**config.mk**
```make
export PLATFORM = asap7
export DESIGN_NAME = fifo_ctrl_flat
export DESIGN_NICKNAME = d
export VERILOG_FILES = /design/src/rtl/fifo_pkg.sv /design/src/rtl/fifo_if.sv /design/src/rtl/fifo_mem.sv /design/src/rtl/fifo_ctrl.sv /design/src/flat_wrapper.sv
export SDC_FILE = /design/constraint.sdc
export NUM_CORES = 1
export LEC_CHECK = 0
export ABC_AREA = 1
export BUFFER_PORTS_ARGS = -buffer_cell BUFx2_ASAP7_75t_R
export CAP_MARGIN = 20
export CORE_MARGIN = 0.75
export CORE_UTILIZATION = 60
export CORNER = BC
export DETAILED_ROUTE_END_ITERATION = 10
export PLACE_DENSITY_LB_ADDON = 0.12
export SYNTH_ARGS = -nofsm -noshare
export SYNTH_HDL_FRONTEND = slang
export SYNTH_SLANG_ARGS = --single-unit
export TNS_END_PERCENT = 10
```
**constraint.sdc**
```tcl
# times in ps, capacitances in fF
create_clock -name clk -period 680 [get_ports clk]
set_clock_uncertainty 10 [all_clocks]
set_input_delay 136 -clock clk [delete_from_list [all_inputs] [get_ports clk]]
set_output_delay 136 -clock clk [all_outputs]
set_load 10 [all_outputs]
```
**src/rtl/fifo_pkg.sv**
```systemverilog
// Shared sizing constants for the 8 x 12 transaction-layer FIFO.
package fifo_pkg;

  localparam int unsigned DATA_W = 12;
  localparam int unsigned PTR_W  = 3;
  localparam int unsigned DEPTH  = 1 << PTR_W;
  // Occupancy needs one extra bit so that 0..DEPTH is representable.
  localparam int unsigned CNT_W  = PTR_W + 1;
  localparam int unsigned AF_TH  = 6;
  localparam int unsigned AE_TH  = 2;

endpackage

```
**src/rtl/fifo_if.sv**
```systemverilog
// Push/pop handshake and status bundle of the FIFO controller.
//   master : upstream/downstream stages (drive push/pop/data_in, see status)
//   slave  : fifo_ctrl (sees requests, drives read data and status)
interface fifo_if
  import fifo_pkg::*;
#(
  parameter int unsigned DW = DATA_W,
  parameter int unsigned CW = CNT_W
);

  logic          push;
  logic [DW-1:0] data_in;
  logic          pop;
  logic [DW-1:0] data_out;
  logic          valid_out;
  logic          full;
  logic          empty;
  logic          almost_full;
  logic          almost_empty;
  logic          overflow;
  logic          underflow;
  logic [CW-1:0] count;

  modport master (
    output push, data_in, pop,
    input  data_out, valid_out, full, empty, almost_full, almost_empty,
           overflow, underflow, count
  );

  modport slave (
    input  push, data_in, pop,
    output data_out, valid_out, full, empty, almost_full, almost_empty,
           overflow, underflow, count
  );

endinterface

```
**src/rtl/fifo_mem.sv**
```systemverilog
// Dual-port register array: one write and one registered read per cycle.
// A read and write to the same address in one cycle returns the old word.
//   clk    : clock
//   wr_e   : write enable, wr_ptr : write address, data_w : write data
//   rd_e   : read enable,  rd_ptr : read address,  data_r : registered read data
module fifo_mem
  import fifo_pkg::*;
#(
  parameter int unsigned DW = DATA_W,
  parameter int unsigned PW = PTR_W
) (
  input  logic          clk,
  input  logic          wr_e,
  input  logic [PW-1:0] wr_ptr,
  input  logic [DW-1:0] data_w,
  input  logic          rd_e,
  input  logic [PW-1:0] rd_ptr,
  output logic [DW-1:0] data_r
);

  localparam int unsigned N = 1 << PW;

  logic [DW-1:0] mem_q [N];

  // Storage write; array contents are never reset.
  always_ff @(posedge clk) begin
    if (wr_e) mem_q[wr_ptr] <= data_w;
  end

  // Registered read; holds its value when not enabled.
  always_ff @(posedge clk) begin
    if (rd_e) data_r <= mem_q[rd_ptr];
  end

endmodule

```
**src/rtl/fifo_ctrl.sv**
```systemverilog
// FIFO controller: pointers, occupancy count, status flags and sticky
// overflow/underflow around one fifo_mem instance.
//   clk     : clock, all state on posedge
//   reset_L : asynchronous active-low reset
//   bus     : fifo_if.slave (push/data_in/pop in; data_out/valid_out,
//             full/empty/almost_full/almost_empty, overflow/underflow,
//             count out)
module fifo_ctrl
  import fifo_pkg::*;
#(
  parameter int unsigned DW = DATA_W,
  parameter int unsigned PW = PTR_W,
  parameter int unsigned AF = AF_TH,
  parameter int unsigned AE = AE_TH
) (
  input  logic   clk,
  input  logic   reset_L,
  fifo_if.slave  bus
);

  localparam int unsigned CW = PW + 1;
  localparam int unsigned N  = 1 << PW;

  logic [PW-1:0] wr_ptr_q, wr_ptr_d;
  logic [PW-1:0] rd_ptr_q, rd_ptr_d;
  logic [CW-1:0] count_q, count_d;
  logic          valid_q, valid_d;
  logic          ovf_q, ovf_d;
  logic          unf_q, unf_d;
  logic          rd_seen_q, rd_seen_d;

  logic          full_c, empty_c;
  logic          push_ok_c, pop_ok_c;
  logic [DW-1:0] mem_rd;

  // Flag decode straight off the count register.
  assign full_c  = (count_q == CW'(N));
  assign empty_c = (count_q == '0);

  // Accept rules, on pre-edge state; a pop frees a slot for a push at full.
  assign pop_ok_c  = bus.pop & ~empty_c;
  assign push_ok_c = bus.push & (~full_c | pop_ok_c);

  // Next-state computation.
  always_comb begin
    wr_ptr_d  = wr_ptr_q;
    rd_ptr_d  = rd_ptr_q;
    count_d   = count_q;
    valid_d   = pop_ok_c;
    ovf_d     = ovf_q | (bus.push & ~push_ok_c);
    unf_d     = unf_q | (bus.pop & empty_c);
    rd_seen_d = rd_seen_q | pop_ok_c;

    if (push_ok_c) wr_ptr_d = wr_ptr_q + PW'(1);
    if (pop_ok_c)  rd_ptr_d = rd_ptr_q + PW'(1);

    case ({push_ok_c, pop_ok_c})
      2'b10:   count_d = count_q + CW'(1);
      2'b01:   count_d = count_q - CW'(1);
      default: count_d = count_q;
    endcase
  end

  // State registers.
  always_ff @(posedge clk or negedge reset_L) begin
    if (!reset_L) begin
      wr_ptr_q  <= '0;
      rd_ptr_q  <= '0;
      count_q   <= '0;
      valid_q   <= 1'b0;
      ovf_q     <= 1'b0;
      unf_q     <= 1'b0;
      rd_seen_q <= 1'b0;
    end else begin
      wr_ptr_q  <= wr_ptr_d;
      rd_ptr_q  <= rd_ptr_d;
      count_q   <= count_d;
      valid_q   <= valid_d;
      ovf_q     <= ovf_d;
      unf_q     <= unf_d;
      rd_seen_q <= rd_seen_d;
    end
  end

  fifo_mem #(.DW(DW), .PW(PW)) u_mem (
    .clk    (clk),
    .wr_e   (push_ok_c),
    .wr_ptr (wr_ptr_q),
    .data_w (bus.data_in),
    .rd_e   (pop_ok_c),
    .rd_ptr (rd_ptr_q),
    .data_r (mem_rd)
  );

  // The array read register has no reset, so data_out reads as zero until
  // the first accepted pop after reset has reloaded it.
  assign bus.data_out     = rd_seen_q ? mem_rd : '0;
  assign bus.valid_out    = valid_q;
  assign bus.count        = count_q;
  assign bus.full         = full_c;
  assign bus.empty        = empty_c;
  assign bus.almost_full  = (count_q >= CW'(AF));
  assign bus.almost_empty = (count_q <= CW'(AE));
  assign bus.overflow     = ovf_q;
  assign bus.underflow    = unf_q;

endmodule

```
**src/flat_wrapper.sv**
```systemverilog
// flat-port wrapper written by rule: the top's interface ports become plain ports
module fifo_ctrl_flat import fifo_pkg::*;
#(
  parameter int unsigned DW = DATA_W,
  parameter int unsigned PW = PTR_W,
  parameter int unsigned AF = AF_TH,
  parameter int unsigned AE = AE_TH
)
  (clk, reset_L, bus_push, bus_data_in, bus_pop, bus_data_out, bus_valid_out, bus_full, bus_empty, bus_almost_full, bus_almost_empty, bus_overflow, bus_underflow, bus_count);
  fifo_if #(.DW(DW)) bus_i ();
  input  logic clk;
  input  logic reset_L;
  input wire logic [$bits(bus_i.push)-1:0] bus_push;
  input wire logic [$bits(bus_i.data_in)-1:0] bus_data_in;
  input wire logic [$bits(bus_i.pop)-1:0] bus_pop;
  output wire logic [$bits(bus_i.data_out)-1:0] bus_data_out;
  output wire logic [$bits(bus_i.valid_out)-1:0] bus_valid_out;
  output wire logic [$bits(bus_i.full)-1:0] bus_full;
  output wire logic [$bits(bus_i.empty)-1:0] bus_empty;
  output wire logic [$bits(bus_i.almost_full)-1:0] bus_almost_full;
  output wire logic [$bits(bus_i.almost_empty)-1:0] bus_almost_empty;
  output wire logic [$bits(bus_i.overflow)-1:0] bus_overflow;
  output wire logic [$bits(bus_i.underflow)-1:0] bus_underflow;
  output wire logic [$bits(bus_i.count)-1:0] bus_count;
  assign bus_i.push = bus_push;
  assign bus_i.data_in = bus_data_in;
  assign bus_i.pop = bus_pop;
  assign bus_data_out = bus_i.data_out;
  assign bus_valid_out = bus_i.valid_out;
  assign bus_full = bus_i.full;
  assign bus_empty = bus_i.empty;
  assign bus_almost_full = bus_i.almost_full;
  assign bus_almost_empty = bus_i.almost_empty;
  assign bus_overflow = bus_i.overflow;
  assign bus_underflow = bus_i.underflow;
  assign bus_count = bus_i.count;
  fifo_ctrl #(.DW(DW), .PW(PW), .AF(AF), .AE(AE)) u_core (.clk(clk), .reset_L(reset_L), .bus(bus_i));
endmodule
```
**asap7_excerpts/config.mk**
```make
# Some lines of asap7/config.mk
# The design's config.mk overrides what is set with ?=.
export DONT_USE_CELLS          = *x1p*_ASAP7* *xp*_ASAP7*
export DONT_USE_CELLS          += SDF* ICG*
export IO_PLACER_H             ?= M4
export IO_PLACER_V             ?= M5
export MIN_ROUTING_LAYER       ?= M2
export MIN_CLK_ROUTING_LAYER   ?= M4
export MAX_ROUTING_LAYER       ?= M7
```
**asap7_excerpts/tech.lef**
```lef
# Some lines of asap7/lef/asap7_tech_1x_201209.lef
LAYER M2
  TYPE ROUTING ;
  DIRECTION HORIZONTAL ;
  WIDTH 0.018 ;
  PITCH 0.045 0.036 ;
END M2
LAYER M3
  TYPE ROUTING ;
  DIRECTION VERTICAL ;
  PITCH 0.036 ;
  WIDTH 0.018 ;
END M3
LAYER M4
  TYPE ROUTING ;
  DIRECTION HORIZONTAL ;
  PITCH 0.048 ;
  WIDTH 0.024 ;
END M4
LAYER M5
  TYPE ROUTING ;
  DIRECTION VERTICAL ;
  PITCH 0.048 ;
  WIDTH 0.024 ;
END M5
LAYER M6
  TYPE ROUTING ;
  DIRECTION HORIZONTAL ;
  PITCH 0.064 ;
  WIDTH 0.032 ;
END M6
LAYER M7
  TYPE ROUTING ;
  DIRECTION VERTICAL ;
  PITCH 0.064 ;
  WIDTH 0.032 ;
  TYPE ROUTING ;
  DIRECTION VERTICAL ;
END M7
# Some lines of asap7/lef/asap7sc7p5t_28_R_1x_220121a.lef
SITE asap7sc7p5t
  CLASS CORE ;
  SIZE 0.054 BY 0.270 ;
END asap7sc7p5t
```
**asap7_excerpts/setRC.tcl**
```tcl
# Some lines of asap7/setRC.tcl
# kohm/um and fF/um, for estimates until the routed wires are extracted.
set_layer_rc -layer M2 -resistance 4.62311E-02 -capacitance 1.84542E-01
set_layer_rc -layer M3 -resistance 3.63251E-02 -capacitance 1.53955E-01
set_layer_rc -layer M4 -resistance 2.03083E-02 -capacitance 1.89434E-01
set_layer_rc -layer M5 -resistance 1.93005E-02 -capacitance 1.71593E-01
set_layer_rc -layer M6 -resistance 1.18619E-02 -capacitance 1.76146E-01
set_layer_rc -layer M7 -resistance 1.25311E-02 -capacitance 1.47030E-01
set_wire_rc -signal -resistance 3.23151E-02 -capacitance 1.73323E-01
set_wire_rc -clock -resistance 5.13971E-02 -capacitance 1.44549E-01
```
**asap7_excerpts/cells.lib**
```liberty
/* An excerpt, not the whole library; the values are those that the flow read. Cells: for some kinds
   of gate, the type with the most instances after synthesis (run 1). It also covers part of the
   worst setup path after synthesis (run 1). Delay tables are given for some arcs of that path. The
   other tables are samples, cut to their first index points. Units and nominal conditions, the same
   in each file, are given once. Other cells, attributes and tables are omitted. */
/* asap7/lib/NLDM/asap7sc7p5t_INVBUF_RVT_FF_nldm_220122.lib.gz */
library (asap7sc7p5t_INVBUF_RVT_FF_nldm_211120) {
  delay_model : table_lookup;
  capacitive_load_unit (1,ff);
  leakage_power_unit : "1pW";
  time_unit : "1ps";
  voltage_unit : "1V";
  nom_temperature : 0;
  nom_voltage : 0.77;
  operating_conditions (PVT_0P77V_0C) {
    process : 1;
    temperature : 0;
    voltage : 0.77;
  }
  lu_table_template (delay_template_7x7_x1) {
    variable_1 : input_net_transition;
    variable_2 : total_output_net_capacitance;
  }
  cell (INVx1_ASAP7_75t_R) {
    area : 0.04374;
    leakage_power () {
      value : 32.6162;
    }
    pin (Y) {
      direction : output;
      function : "!A";
      timing () {
        related_pin : "A";
        timing_sense : negative_unate;
        timing_type : combinational;
        cell_rise (delay_template_7x7_x1) {
          index_1 ("5, 10, 20, 40, 80, 160, 320");
          index_2 ("0.72, 1.44, 2.88, 5.76, 11.52, 23.04, 46.08");
          values ( \
            "5.14806, 7.10554, 10.9386, 18.4988, 33.611, 63.8098, 124.057", \
            "6.61307, 8.77241, 12.5882, 20.1878, 35.2695, 65.3812, 125.717", \
            "8.68634, 11.5546, 16.0743, 23.6779, 38.7117, 68.7532, 129.057", \
            "11.5826, 15.3862, 21.4407, 30.6086, 45.8807, 76.0423, 136.01", \
            "15.5679, 20.7902, 28.861, 41.2033, 59.6935, 89.9615, 149.886", \
            "21.3729, 28.3053, 39.0587, 55.8996, 80.5968, 117.616, 178.899", \
            "30.1036, 39.2435, 53.6985, 75.924, 109.691, 159.007, 233.942" \
          );
        }
      }
    }
    pin (A) {
      direction : input;
      capacitance : 0.683716;
    }
  }
}
/* asap7/lib/NLDM/asap7sc7p5t_OA_RVT_FF_nldm_211120.lib.gz */
library (asap7sc7p5t_OA_RVT_FF_nldm_211120) {
  cell (OAI21x1_ASAP7_75t_R) {
    area : 0.11664;
    leakage_power () {
      value : 91.5746;
    }
    pin (Y) {
      direction : output;
      function : "(!A1 * !A2) + (!B)";
    }
    pin (A1) {
      direction : input;
      capacitance : 1.23921;
    }
    pin (A2) {
      direction : input;
      capacitance : 1.07892;
    }
    pin (B) {
      direction : input;
      capacitance : 1.37889;
    }
  }
}
/* asap7/lib/NLDM/asap7sc7p5t_SIMPLE_RVT_FF_nldm_211120.lib.gz */
library (asap7sc7p5t_SIMPLE_RVT_FF_nldm_250407) {
  cell (NAND2x1_ASAP7_75t_R) {
    area : 0.08748;
    cell_leakage_power : 73.0228;
    leakage_power () {
      value : 73.0228;
    }
    pin (Y) {
      direction : output;
      function : "(!A) + (!B)";
    }
    pin (A) {
      direction : input;
      capacitance : 1.07898;
    }
    pin (B) {
      direction : input;
      capacitance : 1.08055;
    }
  }
}
/* asap7/lib/NLDM/asap7sc7p5t_SEQ_RVT_FF_nldm_220123.lib */
library (asap7sc7p5t_SEQ_RVT_FF_nldm_220123) {
  lu_table_template (delay_template_7x7) {
    variable_1 : input_net_transition;
    variable_2 : total_output_net_capacitance;
  }
  power_lut_template (passive_power_template_7x1) {
    variable_1 : input_transition_time;
  }
  cell (DFFASRHQNx1_ASAP7_75t_R) {
    area : 0.37908;
    pin (QN) {
      direction : output;
      function : "IQN";
      timing () {
        related_pin : "CLK";
        timing_sense : non_unate;
        timing_type : rising_edge;
        cell_fall (delay_template_7x7) {
          index_1 ("5, 10, 20, 40, 80, 160, 320");
          index_2 ("0.72, 1.44, 2.88, 5.76, 11.52, 23.04, 46.08");
          values ( \
            "36.5224, 40.4407, 46.7566, 56.3899, 71.9257, 99.6584, 153.253", \
            "38.0546, 41.9779, 48.2945, 57.9249, 73.4601, 101.169, 154.744", \
            "40.8568, 44.7739, 51.0991, 60.73, 76.2625, 103.966, 157.508", \
            "45.0069, 48.9207, 55.2367, 64.8754, 80.4174, 108.155, 161.747", \
            "50.5199, 54.4289, 60.7485, 70.3828, 85.9414, 113.695, 167.257", \
            "57.7569, 61.6462, 67.9493, 77.5765, 93.1119, 120.851, 174.49", \
            "66.8251, 70.6945, 76.9778, 86.5942, 102.135, 129.85, 183.41" \
          );
        }
      }
    }
    pin (CLK) {
      direction : input;
      capacitance : 0.503152;
    }
    pin (D) {
      direction : input;
      capacitance : 0.623429;
    }
    pin (RESETN) {
      direction : input;
      capacitance : 0.802909;
    }
    pin (SETN) {
      direction : input;
      capacitance : 1.16446;
    }
    ff (IQN,IQNN) {
      clear : "!SETN";
      clocked_on : "CLK";
      next_state : "!D";
      preset : "!RESETN";
    }
  }
  cell (DFFHQNx1_ASAP7_75t_R) {
    area : 0.2916;
    leakage_power () {
      value : 150.698;
    }
    pin (QN) {
      direction : output;
      function : "IQN";
    }
    pin (CLK) {
      direction : input;
      capacitance : 0.52201;
      internal_power () {
        when : "(!D * !QN)";
        fall_power (passive_power_template_7x1) {
          index_1 ("5, 10");
          values ( \
            "0.729938, 0.724046" \
          );
        }
      }
    }
    pin (D) {
      direction : input;
      capacitance : 0.62135;
    }
    ff (IQN,IQNN) {
      clocked_on : "CLK";
      next_state : "!D";
    }
  }
}
```
After elaboration in Yosys (flattened, before gate mapping) --
Memory sizes are Yosys's and may differ from the RTL's. A register that Yosys moved wholly into a read port is not among the register bits. Index checks and enable logic that the tools add are counted.
Word-level totals: bits in registers 14, bits in writable memories 96, bits of input ports 16, word-level logic and storage cells 34, memories kept 1
Memory list:
- u_core.u_mem.mem_q | words 8, width 12, read ports 1, clocked after memory_dff 1, write ports 1, RTL line fifo_mem.sv:23 | logic [DW-1:0] mem_q [N];
Operators by class: add/subtract/negate cells 4, $lt $le $gt $ge 2, equality and inequality tests 3, multiplexer cells 4, bitwise gates (word level) 11, reduce and logical (&&, ||, !) cells 2
Operators by type and width (count):
- $mux 12 | 1
- $pmux 4 s2 | 1
- $add 3x1->3 const B | 2
- $add 4x1->4 const B | 1
- $and 1x1->1 | 4
- $eq 4x4->1 const B | 1
- $ge 4x3->1 const B | 1
- $le 4x2->1 const B | 1
- $logic_not 4->1 | 1
- $or 1x1->1 | 4
- $sub 4x1->4 const B | 1
- $not 1->1 | 3
- $eq 2x1->1 const B | 1
- $eq 2x2->1 const B | 1
- $mux 1 | 2
- $reduce_bool 2->1 | 1

Longest topological paths before layout --
Gate-level depths: netlist (run 1).
depth in word-level cells 8, mapped depth 9

By module --
A second synthesis (run 1) with hierarchy kept.
Unflattened totals: cells, all modules 707, area total of the unflattened synthesis 90.921 um^2
Modules (own cells, without submodules):
- fifo_mem | times used 1, cells an instance 605, area each 77.595 um^2
- fifo_ctrl | times used 1, cells an instance 102, area each 13.326 um^2

Least setup slack after synthesis (run 1) --
No wires, ideal clock.
path type register to output, from reg u_core.count_q[0], in the netlist u_core.bus.count[0], to out bus_almost_empty, arrival 144.8 ps, required time 534.0 ps, setup slack 389.2 ps, cell stages (with the launch flop) 3, path through DFFASRHQNx1 INVx1 AOI21x1
Between the ends: word-level cells in the longest chain between the ends 1
Ends and longest elaborated chain:
- start: declaration | RTL line fifo_ctrl.sv:26 | logic [CW-1:0] count_q, count_d;
- start signal: assignment | RTL line fifo_ctrl.sv:77 | count_q <= count_d;
- $le 4x2->1 | RTL line fifo_ctrl.sv:103 | assign bus.almost_empty = (count_q <= CW'(AE));
- end: declaration | RTL line flat_wrapper.sv:21 | output wire logic [$bits(bus_i.almost_empty)-1:0] bus_almost_empty;
Every way passes these cells.

Use of the excerpt's cells after synthesis (run 1) --
Cells by type:
- INVx1 | count 113, area of all instances 4.943 um^2
- DFFHQNx1 | count 108, area of all instances 31.493 um^2
- OAI21x1 | count 101, area of all instances 11.781 um^2
- NAND2x1 | count 80, area of all instances 6.998 um^2
- DFFASRHQNx1 | count 14, area of all instances 5.307 um^2
- other types (25) | count 248, area of all instances 26.886 um^2
- all cells | count 664, area of all instances 87.407 um^2

Slew, load and delay along the worst setup path after synthesis (run 1) --
No wires, ideal clock.
Start of the path: path type register to output, launch clock arrival 0.0 ps
Arc by arc:
- DFFASRHQNx1 | arc CLK -> QN, edge in and out rise -> fall, input transition 0.0 ps, output load 4.45 fF, cell delay 50.5 ps, output arrival 50.5 ps
- INVx1 | arc A -> Y, edge in and out fall -> rise, input transition 34.3 ps, output load 13.27 fF, cell delay 48.4 ps, output arrival 98.9 ps
- AOI21x1 | arc A1 -> Y, edge in and out rise -> fall, input transition 82.0 ps, output load 10.00 fF, cell delay 46.0 ps, output arrival 144.8 ps
End of the path: arrival 144.8 ps, required time 534.0 ps, setup slack 389.2 ps

==> results of run 1 <==
## layer usage
layer  vias up  GRT usage (%)
M1        2156              -
M2        2882           23.6
M3         207           20.7
M4          34           3.73
M5           0           2.22
M6           0              0
M7           -              0
## cell usage in the layout, fill, tap and decap left out, types with 14 or more instances in the layout
cell type    Yosys  final
DFFASRHQNx1     14     14
DFFHQNx1       108    108
INVx1          113    113
OA21x2          49     49
NAND2x1         80     80
BUFx2           16     42
AO21x1          39     39
OAI21x1        101    101
NOR2x1          44     44
BUFx10           0     16
TIEHIx1          1     14
## registers in the layout, indices dropped and copies added (netlist names)
signal,cells
u_core.bus.overflow,1
u_core.rd_seen_q,1
u_core.bus.valid_out,1
u_core.bus.underflow,1
u_core.u_mem.data_r,12
u_core.wr_ptr_q,3
u_core.u_mem.mem_q,96
u_core.bus.count,4
u_core.rd_ptr_q,3
## worst max-delay path by stage
| stage | slack, ps | end | startpoint |
|---|---|---|---|
| global placement | 307 | u_core.u_mem.data_r[10] | u_core.rd_ptr_q[0] |
| global route | 277 | u_core.u_mem.data_r[6] | u_core.rd_ptr_q[0] |
| CTS | 298 | u_core.u_mem.data_r[0] | u_core.rd_ptr_q[0] |
| finish | 297 | u_core.u_mem.data_r[1] | u_core.rd_ptr_q[0] |
| detailed placement | 295 | u_core.u_mem.data_r[1] | u_core.rd_ptr_q[0] |
| floorplan | 389 | bus_almost_empty | u_core.bus.count[0] |
## logic make-up after synthesis
family | Yosys count | share of synthesized area, %
flip-flops | 122 | 42.1
adder cells (fa/ha/maj) | 1 | 0.234
other | 1 | 0.0500
AO/OA/AOI/OAI | 214 | 27.5
buffers and inverters | 157 | 11.3
AND/OR/NAND/NOR | 159 | 16.9
XOR/XNOR | 10 | 1.83
## final cells by class
type                            instances  area share [%]
Clock buffer                           28            5.36
Tie cell                               14           0.649
Clock inverter                          4           0.309
Multi-Input combinational cell        384            43.1
Sequential cell                       122            39.0
Tap cell                               88            2.72
Timing Repair Buffer                   38            2.94
Inverter                              123            5.91
## through the flow
step / total power [mW] / area [sq um] / util, % / std cells / setup slack, ps
finish: 1.64 / 94.3 / 65.9 / 801 / 297
global placement: 1.31 / 89.0 / 62.2 / 769 / 307
floorplan: 1.27 / 88.0 / - / 677 / 389
CTS: 1.64 / 94.3 / 65.9 / 801 / 298
global route: 1.69 / 94.3 / 65.9 / 801 / 277
detailed placement: 1.33 / 89.0 / 62.2 / 769 / 295
## power groups by stage
stage | sequential, mW | combinational (mW) | clock (mW)
after detailed placement | 0.590 | 0.735 | 0
after CTS | 0.582 | 0.738 | 0.318
after global routing | 0.589 | 0.770 | 0.327
after floorplan | 0.558 | 0.714 | 0
final | 0.583 | 0.737 | 0.316
after global placement | 0.588 | 0.726 | 0
## tightest hold or removal path: stages (launching register included)
cell and delay (ps):
DFFHQNx1 35, INVx1 7, AO21x1 15
==> summary.txt, run 1 <==
Distinct cells, synth - 30
Final nets - 717
Lkg Pwr - 51.8 nW
die area - 184 sq um
Die X - 13.6 microns
Total Neg Setup Slack - 0 ps
post-route ant nets - 0
CP bufs+invs - 1
CTS Root Cell - BUFx4
fillcell total - 771
FP Rows - 44
commonest cells in the netlist - INVx1 (113), DFFHQNx1 (108), OAI21x1 (101), NAND2x1 (80), OA21x2 (49)
Mapped Avg Cell Area - 0.132 sq um
Worst slew margin - 44.6%
worst hold path class - reg2reg
top cells by area, synth - DFFHQNx1 (36%), OAI21x1 (13%), NAND2x1 (8.0%), DFFASRHQNx1 (6.1%), OA21x2 (5.7%)
ANT cells - 0
DPL Wire Length - 950 microns
CP Launch Type - register
max_cap viols - 0
Post-CTS Hold Fix Bufs - 0
top cell type's share of synthesized area - 36.0%
DR pass1 iterations - 4
Main synth FF type - DFFHQNx1
clk buf depth - 2
Fin Hold WS - 35.0 ps
fin. max-slew vios - 0
Crit. End Element - register
CP max-delay cell - DFFASRHQNx1
slowest cell delay on critical path - 105 ps
switching portion of total power - 38.5%
Setup Buffers After CTS - 0
Yosys top cell by area - DFFHQNx1
vias in the first global route - 4974
top routing layer in use - M5
CP arrival - 420 ps
CP Cell Sequence - INVx1 > NOR2x1 > AO221x1 > OAI21x1 > OAI21x1
Worst Reg-to-Reg Cells - 5
Die Height - 13.6 microns
Crit path max-delay family - flip-flops
kind of critical path - reg2reg
min Tclk post-route - 383 ps
vias per inst - 6.59
Final Hold Fails - 0
Cells on Worst Hold Path - 2
Worst Path Required - 718 ps
worst skew pair latency - 63 ps
Mapped Cells - 664
post-route clock period utilization - 56.3%
most frequent CP cell - OAI21x1
WP depth - 5
detailed-routed wire length on M4 - 101 microns
H-tree depth - 4
Register Area - 36.8 sq um
Int Pwr - 1.01 mW
DR iter-0 viols - 116
clock sinks - 122
core footprint - 143 sq um
clock share of power - 19.3%
Yosys reg bits - 122
global route overflow - 0
Gate power share - 45.1%
largest net degree at the start of global routing - 29
Pwr Density - 17300 mW/mm^2
area occupied by multi-input gates - 40.6 sq um
yosys warns - 1
async set or reset register ratio after synthesis - 11.5%
most common cell in the netlist - INVx1
global-route usage over all layers - 10.3%
register share of total power - 35.6%
fmax - 2.61 GHz
detailed-route via count - 5279
share of cells above drive strength 1 - 23.4%
input/output buffers - 38
total CTS buffers - 17
GP Congestion - 0.530
Netlist Area Pre-Place - 87.4 sq um
Worst Hold Endpoint - u_core.u_mem.mem_q[2][3]
sequential fraction of the synthesis area - 42.1%
Syn-to-layout area delta - 7.91%
clock slew at reported path FFs - 11 ps
# IOs - 39
RR Endpoint - u_core.u_mem.data_r[1]
VDD IR max - 3.67 mV
min-delay src - u_core.u_mem.mem_q[2][3]
Net Sw Power - 0.629 mW
CP max FO - 28
Slew @ Worst Pin - 177 ps
Starting Density - 61.1%
post-DR wirelength/cell - 1.79 microns
global-route wire length before repair - 2340 microns
TritonCTS clock tree - done
# setup viols final - 0
CTS resizes - 0
outcome - completed
drt total wl - 1440 microns
origin of the critical flop-to-flop path - u_core.rd_ptr_q[0]
# DRC - 0
worst reg2reg setup slack - 297 ps
WL M3 - 700 microns
unrepaired setup endpoints after global routing - false
M2 WL - 610 microns
Power figures use the tool's default switching activity.
==> inputs of run 2 (changes only) <==
CORE_UTILIZATION = 55   (was 60)
clock period = 320 ps   (was 680 ps; I/O delays follow)
==> run 2 against run 1 <==
Net effect:
- count of clock-buffer cells in the layout stayed put
- setup slack worse by 250 ps
- routed wire length is 3.8% higher
- final area is 1.2% higher
- critical endpoint is now bus_data_out[8]
==> summary.txt, run 2 (synthesis gave the netlist of run 1 again) <==
Worst Reg-to-Reg Cells - 6
Final nets - 728
Die X - 14.1 microns
Gate power share - 46.1%
# setup viols final - 0
worst skew pair latency - 61 ps
switching portion of total power - 38.5%
total CTS buffers - 17
register share of total power - 34.5%
drt total wl - 1490 microns
worst hold path class - in2async
Die Height - 14.1 microns
clock share of power - 19.4%
TritonCTS clock tree - done
largest net degree at the start of global routing - 25
post-DR wirelength/cell - 1.83 microns
H-tree depth - 4
Net Sw Power - 1.35 mW
FP Rows - 46
origin of the critical flop-to-flop path - u_core.bus.count[2]
CP Cell Sequence - NOR2x1 > BUFx2
DP Area - 90.0 sq um
CP Launch Type - register
Pwr Density - 36600 mW/mm^2
clock sinks - 122
worst reg2reg setup slack - 54 ps
post-layout util - 61.1%
CP max FO - 13
min Tclk post-route - 274 ps
Starting Density - 55.9%
clk buf depth - 2
unrepaired setup endpoints after global routing - false
Slew @ Worst Pin - 140 ps
outcome - completed
vias in the first global route - 5020
VDD IR max - 8.03 mV
Lkg Pwr - 52.9 nW
# DRC - 0
max_cap viols - 0
Syn-to-layout area delta - 9.17%
DR pass1 iterations - 3
Crit. End Element - output pin
fin. max-slew vios - 0
final worst setup slack - 45.7 ps
Worst Path Required - 246 ps
max reg flops - 96
vias per inst - 6.56
post-route clock period utilization - 85.7%
kind of critical path - reg2out
global-route wire length before repair - 2410 microns
Total Neg Setup Slack - 0 ps
DR iter-0 viols - 79
fmax - 3.65 GHz
GP Congestion - 0.531
Final Hold Fails - 0
Int Pwr - 2.15 mW
CP arrival - 200 ps
# IOs - 39
global-route usage over all layers - 9.78%
share of cells above drive strength 1 - 24.6%
ANT cells - 0
clock slew at reported path FFs - 10 ps
pre-CTS WS - 58.9 ps
core footprint - 156 sq um
commonest non-fill, non-tap cell in the layout - INVx1
CP max-delay cell - DFFASRHQNx1
post-route ant nets - 0
slowest cell delay on critical path - 90 ps
Top reg by flops - u_core.u_mem.mem_q
design area - 95.4 sq um
input/output buffers - 38
detailed-route via count - 5350
global route overflow - 0
Worst slew margin - 56.3%
DPL Wire Length - 982 microns
CTS Root Cell - BUFx4
RR Endpoint - u_core.bus.count[3]
commonest non-fill, non-tap cells in the layout - INVx1 (113), DFFHQNx1 (108), OAI21x1 (101)
die area - 199 sq um
[run 2: changes by cell type in the layout (fill, tap and decap cells not counted)]
cell	before	now
BUFx2	42	44
BUFx24	0	1
BUFx12	5	3
BUFx3	0	10
[run 2: layer usage]
| metal | vias to the layer above | routed length, microns | global-route usage (%) |
|---|---|---|---|
| M1 | 2178 | - | - |
| M2 | 2919 | 645 | 22.9 |
| M3 | 218 | 714 | 19.5 |
| M4 | 35 | 110 | 3.17 |
| M5 | 0 | 20 | 2.04 |
| M6 | 0 | 0 | 0 |
| M7 | - | 0 | 0 |
[run 2: final cells by class]
cell class,count,area (sq um)
clock buffer,28,5.10
clock inverter,4,0.292
fill,783,60.8
inverter,123,5.57
multi-input combinational,384,40.6
sequential,122,36.8
tap,92,2.68
tie,14,0.612
timing repair buffer,49,3.72
[run 2: worst max-delay path by stage]
stage | startpoint | end | slack (ps) | cells past startpoint
after floorplan | u_core.bus.count[3] | u_core.u_mem.mem_q[3][5] | 78 | 8
after global placement | u_core.bus.count[2] | u_core.bus.count[3] | 64 | 6
after detailed placement | u_core.bus.count[2] | u_core.bus.count[3] | 59 | 6
after CTS | u_core.rd_seen_q | bus_data_out[1] | 44 | 2
after global routing | u_core.rd_seen_q | bus_data_out[10] | 37 | 2
final | u_core.rd_seen_q | bus_data_out[8] | 46 | 2
[run 2: repair_timing]
item	CTS	global route
hold endpoints to repair	14	0
hold buffers	1	0
resized for setup	0	0
setup buffers	0	0
[run 2: critical path, delay by kind of cell (launching register included)]
kind	cells	cell delay, ps
flip-flops	1	90
AND/OR/NAND/NOR	1	16
buffers and inverters	1	29
[run 2: stage by stage]
step                      instances  power [mW]  hold slack, ps
after floorplan                 677        2.70            33.2
after global placement          783        2.82            34.2
after detailed placement        783        2.83            34.2
after CTS                       816        3.51            7.98
after global routing            816        3.61            6.57
final                           816        3.49            9.33
[run 2: power groups by stage]
stage	clock [mW]	combinational (mW)	sequential (mW)
floorplan	0	1.52	1.19
global placement	0	1.60	1.22
detailed placement	0	1.61	1.22
CTS	0.683	1.62	1.20
global route	0.703	1.69	1.22
finish	0.678	1.61	1.20
==> inputs of run 3 (changes only) <==
CORE_UTILIZATION = 50   (was 55)
==> run 3 against run 2 <==
Net effect:
- non-clock buffer count is the same
- largest cell class unchanged
- core utilization is 4.5 points lower
- sequential power is essentially flat
==> summary.txt, run 3 (synthesis gave the netlist of run 1 again) <==
fillcell total - 876
CTS Root Cell - BUFx4
Setup Buffers After CTS - 0
Final Non-Filler Cells - 820
kind of critical path - reg2out
post-DR wirelength/cell - 1.87 microns
share of cells above drive strength 1 - 24.6%
detailed-routed wire length on M4 - 110 microns
crit path launch - u_core.rd_seen_q
Die Height - 14.7 microns
Gate power share - 44.9%
Worst Path Required - 246 ps
Power Total - 3.62 mW
Critical Path End - bus_data_out[6]
global-route usage over all layers - 9.28%
DPL Wire Length - 992 microns
Die X - 14.7 microns
DR iter-0 viols - 93
fin. max-slew vios - 0
# IOs - 39
Crit. End Element - output pin
worst hold path class - in2async
Worst Reg-to-Reg Cells - 8
# DRC - 0
placed instance count - 787
RR Endpoint - u_core.bus.count[2]
area occupied by multi-input gates - 40.6 sq um
origin of the critical flop-to-flop path - u_core.bus.count[2]
slowest cell delay on critical path - 87 ps
register share of total power - 33.0%
worst reg2reg setup slack - 59 ps
# setup viols final - 0
FP Rows - 48
final worst setup slack - 48.0 ps
Worst slew margin - 53.3%
Top reg by flops - u_core.u_mem.mem_q
clock share of power - 22.1%
CP max-delay cell - DFFASRHQNx1
die area - 217 sq um
Slew @ Worst Pin - 149 ps
vias in the first global route - 4947
WL M3 - 705 microns
clk buf depth - 2
GP Congestion - 0.549
TritonCTS clock tree - done
drt total wl - 1540 microns
Total Neg Setup Slack - 0 ps
Pwr Density - 37500 mW/mm^2
CP Cell Sequence - NOR2x1 > BUFx2
VDD IR max - 8.09 mV
core footprint - 171 sq um
post-route ant nets - 0
switching portion of total power - 37.7%
Net Sw Power - 1.37 mW
pre-CTS WS - 60.7 ps
largest net degree at the start of global routing - 28
input/output buffers - 38
Syn-to-layout area delta - 10.6%
Starting Density - 51.2%
Int Pwr - 2.25 mW
CP max FO - 13
commonest non-fill, non-tap cell in the layout - INVx1
global-route wire length before repair - 2460 microns
H-tree depth - 4
unrepaired setup endpoints after global routing - false
max reg flops - 96
clock slew at reported path FFs - 11 ps
ANT cells - 0
worst skew pair latency - 62 ps
M2 WL - 691 microns
DR pass1 iterations - 4
min Tclk post-route - 272 ps
Final Hold Fails - 0
max_cap viols - 0
Lkg Pwr - 54.1 nW
outcome - completed
total CTS buffers - 17
global route overflow - 0
post-route clock period utilization - 85.0%
CP Launch Type - register
Final nets - 728
vias per inst - 6.56
detailed-route via count - 5383
clock sinks - 122
fmax - 3.68 GHz
Register Area - 36.8 sq um
CP arrival - 198 ps
commonest non-fill, non-tap cells in the layout - INVx1 (113), DFFHQNx1 (108), OAI21x1 (101)
## run 3: cell count changes in the layout (fill, tap and decap cells not counted)
cell,delta
BUFx12,+2
BUFx2,-4
BUFx24,+2
INVx3,-1
INVx6,+1
## run 3: area by class of cell
| cell class | count | share of cell area, % |
|---|---|---|
| Multi-Input combinational cell | 384 | 42.1 |
| Sequential cell | 122 | 38.1 |
| Clock buffer | 28 | 6.37 |
| Inverter | 123 | 5.76 |
| Timing Repair Buffer | 49 | 3.85 |
| Tap cell | 96 | 2.90 |
| Tie cell | 14 | 0.634 |
| Clock inverter | 4 | 0.347 |
## run 3: power by group through the flow
stage	clock network, mW	registers, mW	logic, mW
2_1_floorplan	0	1.19	1.52
3_3_place_gp	0	1.21	1.61
3_5_place_dp	0	1.21	1.63
4_1_cts	0.807	1.20	1.63
5_1_grt	0.829	1.21	1.70
6_report	0.801	1.19	1.63
## run 3: what timing repair did
| item | 4_1_cts | 5_1_grt |
|---|---|---|
| hold buffers | 1 | 0 |
| gates resized for setup | 0 | 0 |
| endpoints found under the hold margin | 14 | 0 |
## run 3: layer usage
layer / share of wire [%] / up-vias / global-route usage (%)
M1: - / 2178 / -
M2: 45 / 2968 / 22.7
M3: 46 / 199 / 17.4
M4: 7.2 / 38 / 3.13
M5: 2.0 / 0 / 2.33
M6: 0 / 0 / 0
M7: 0 / - / 0
## run 3: how the worst min path moves through the flow
stage	slack, ps	from	endpoint	cells after the start
4_1_cts	8	bus_pop	u_core.bus.underflow	2
2_1_floorplan	33	u_core.u_mem.mem_q[2][4]	u_core.u_mem.mem_q[2][4]	2
3_3_place_gp	34	u_core.u_mem.mem_q[2][3]	u_core.u_mem.mem_q[2][3]	2
6_report	8	reset_L	u_core.bus.overflow	2
5_1_grt	5	bus_pop	u_core.bus.underflow	2
3_5_place_dp	34	u_core.u_mem.mem_q[2][8]	u_core.u_mem.mem_q[2][8]	2
## run 3: worst max-delay path, delay by kind of cell (launching register included)
kind                   cells  cell delay, ps
and+or+nand+nor            1              17
DFF                        1              87
buffers and inverters      1              29
## run 3: per-stage QoR
step                instance area, sq um  hold WS (ps)  util (%)
CTS                                 96.6          7.92      56.6
detailed placement                  90.1          34.3      52.7
global placement                    90.1          34.5      52.7
finish                              96.6          7.66      56.6
global route                        96.6          5.11      56.6
floorplan                           88.0          33.2         -
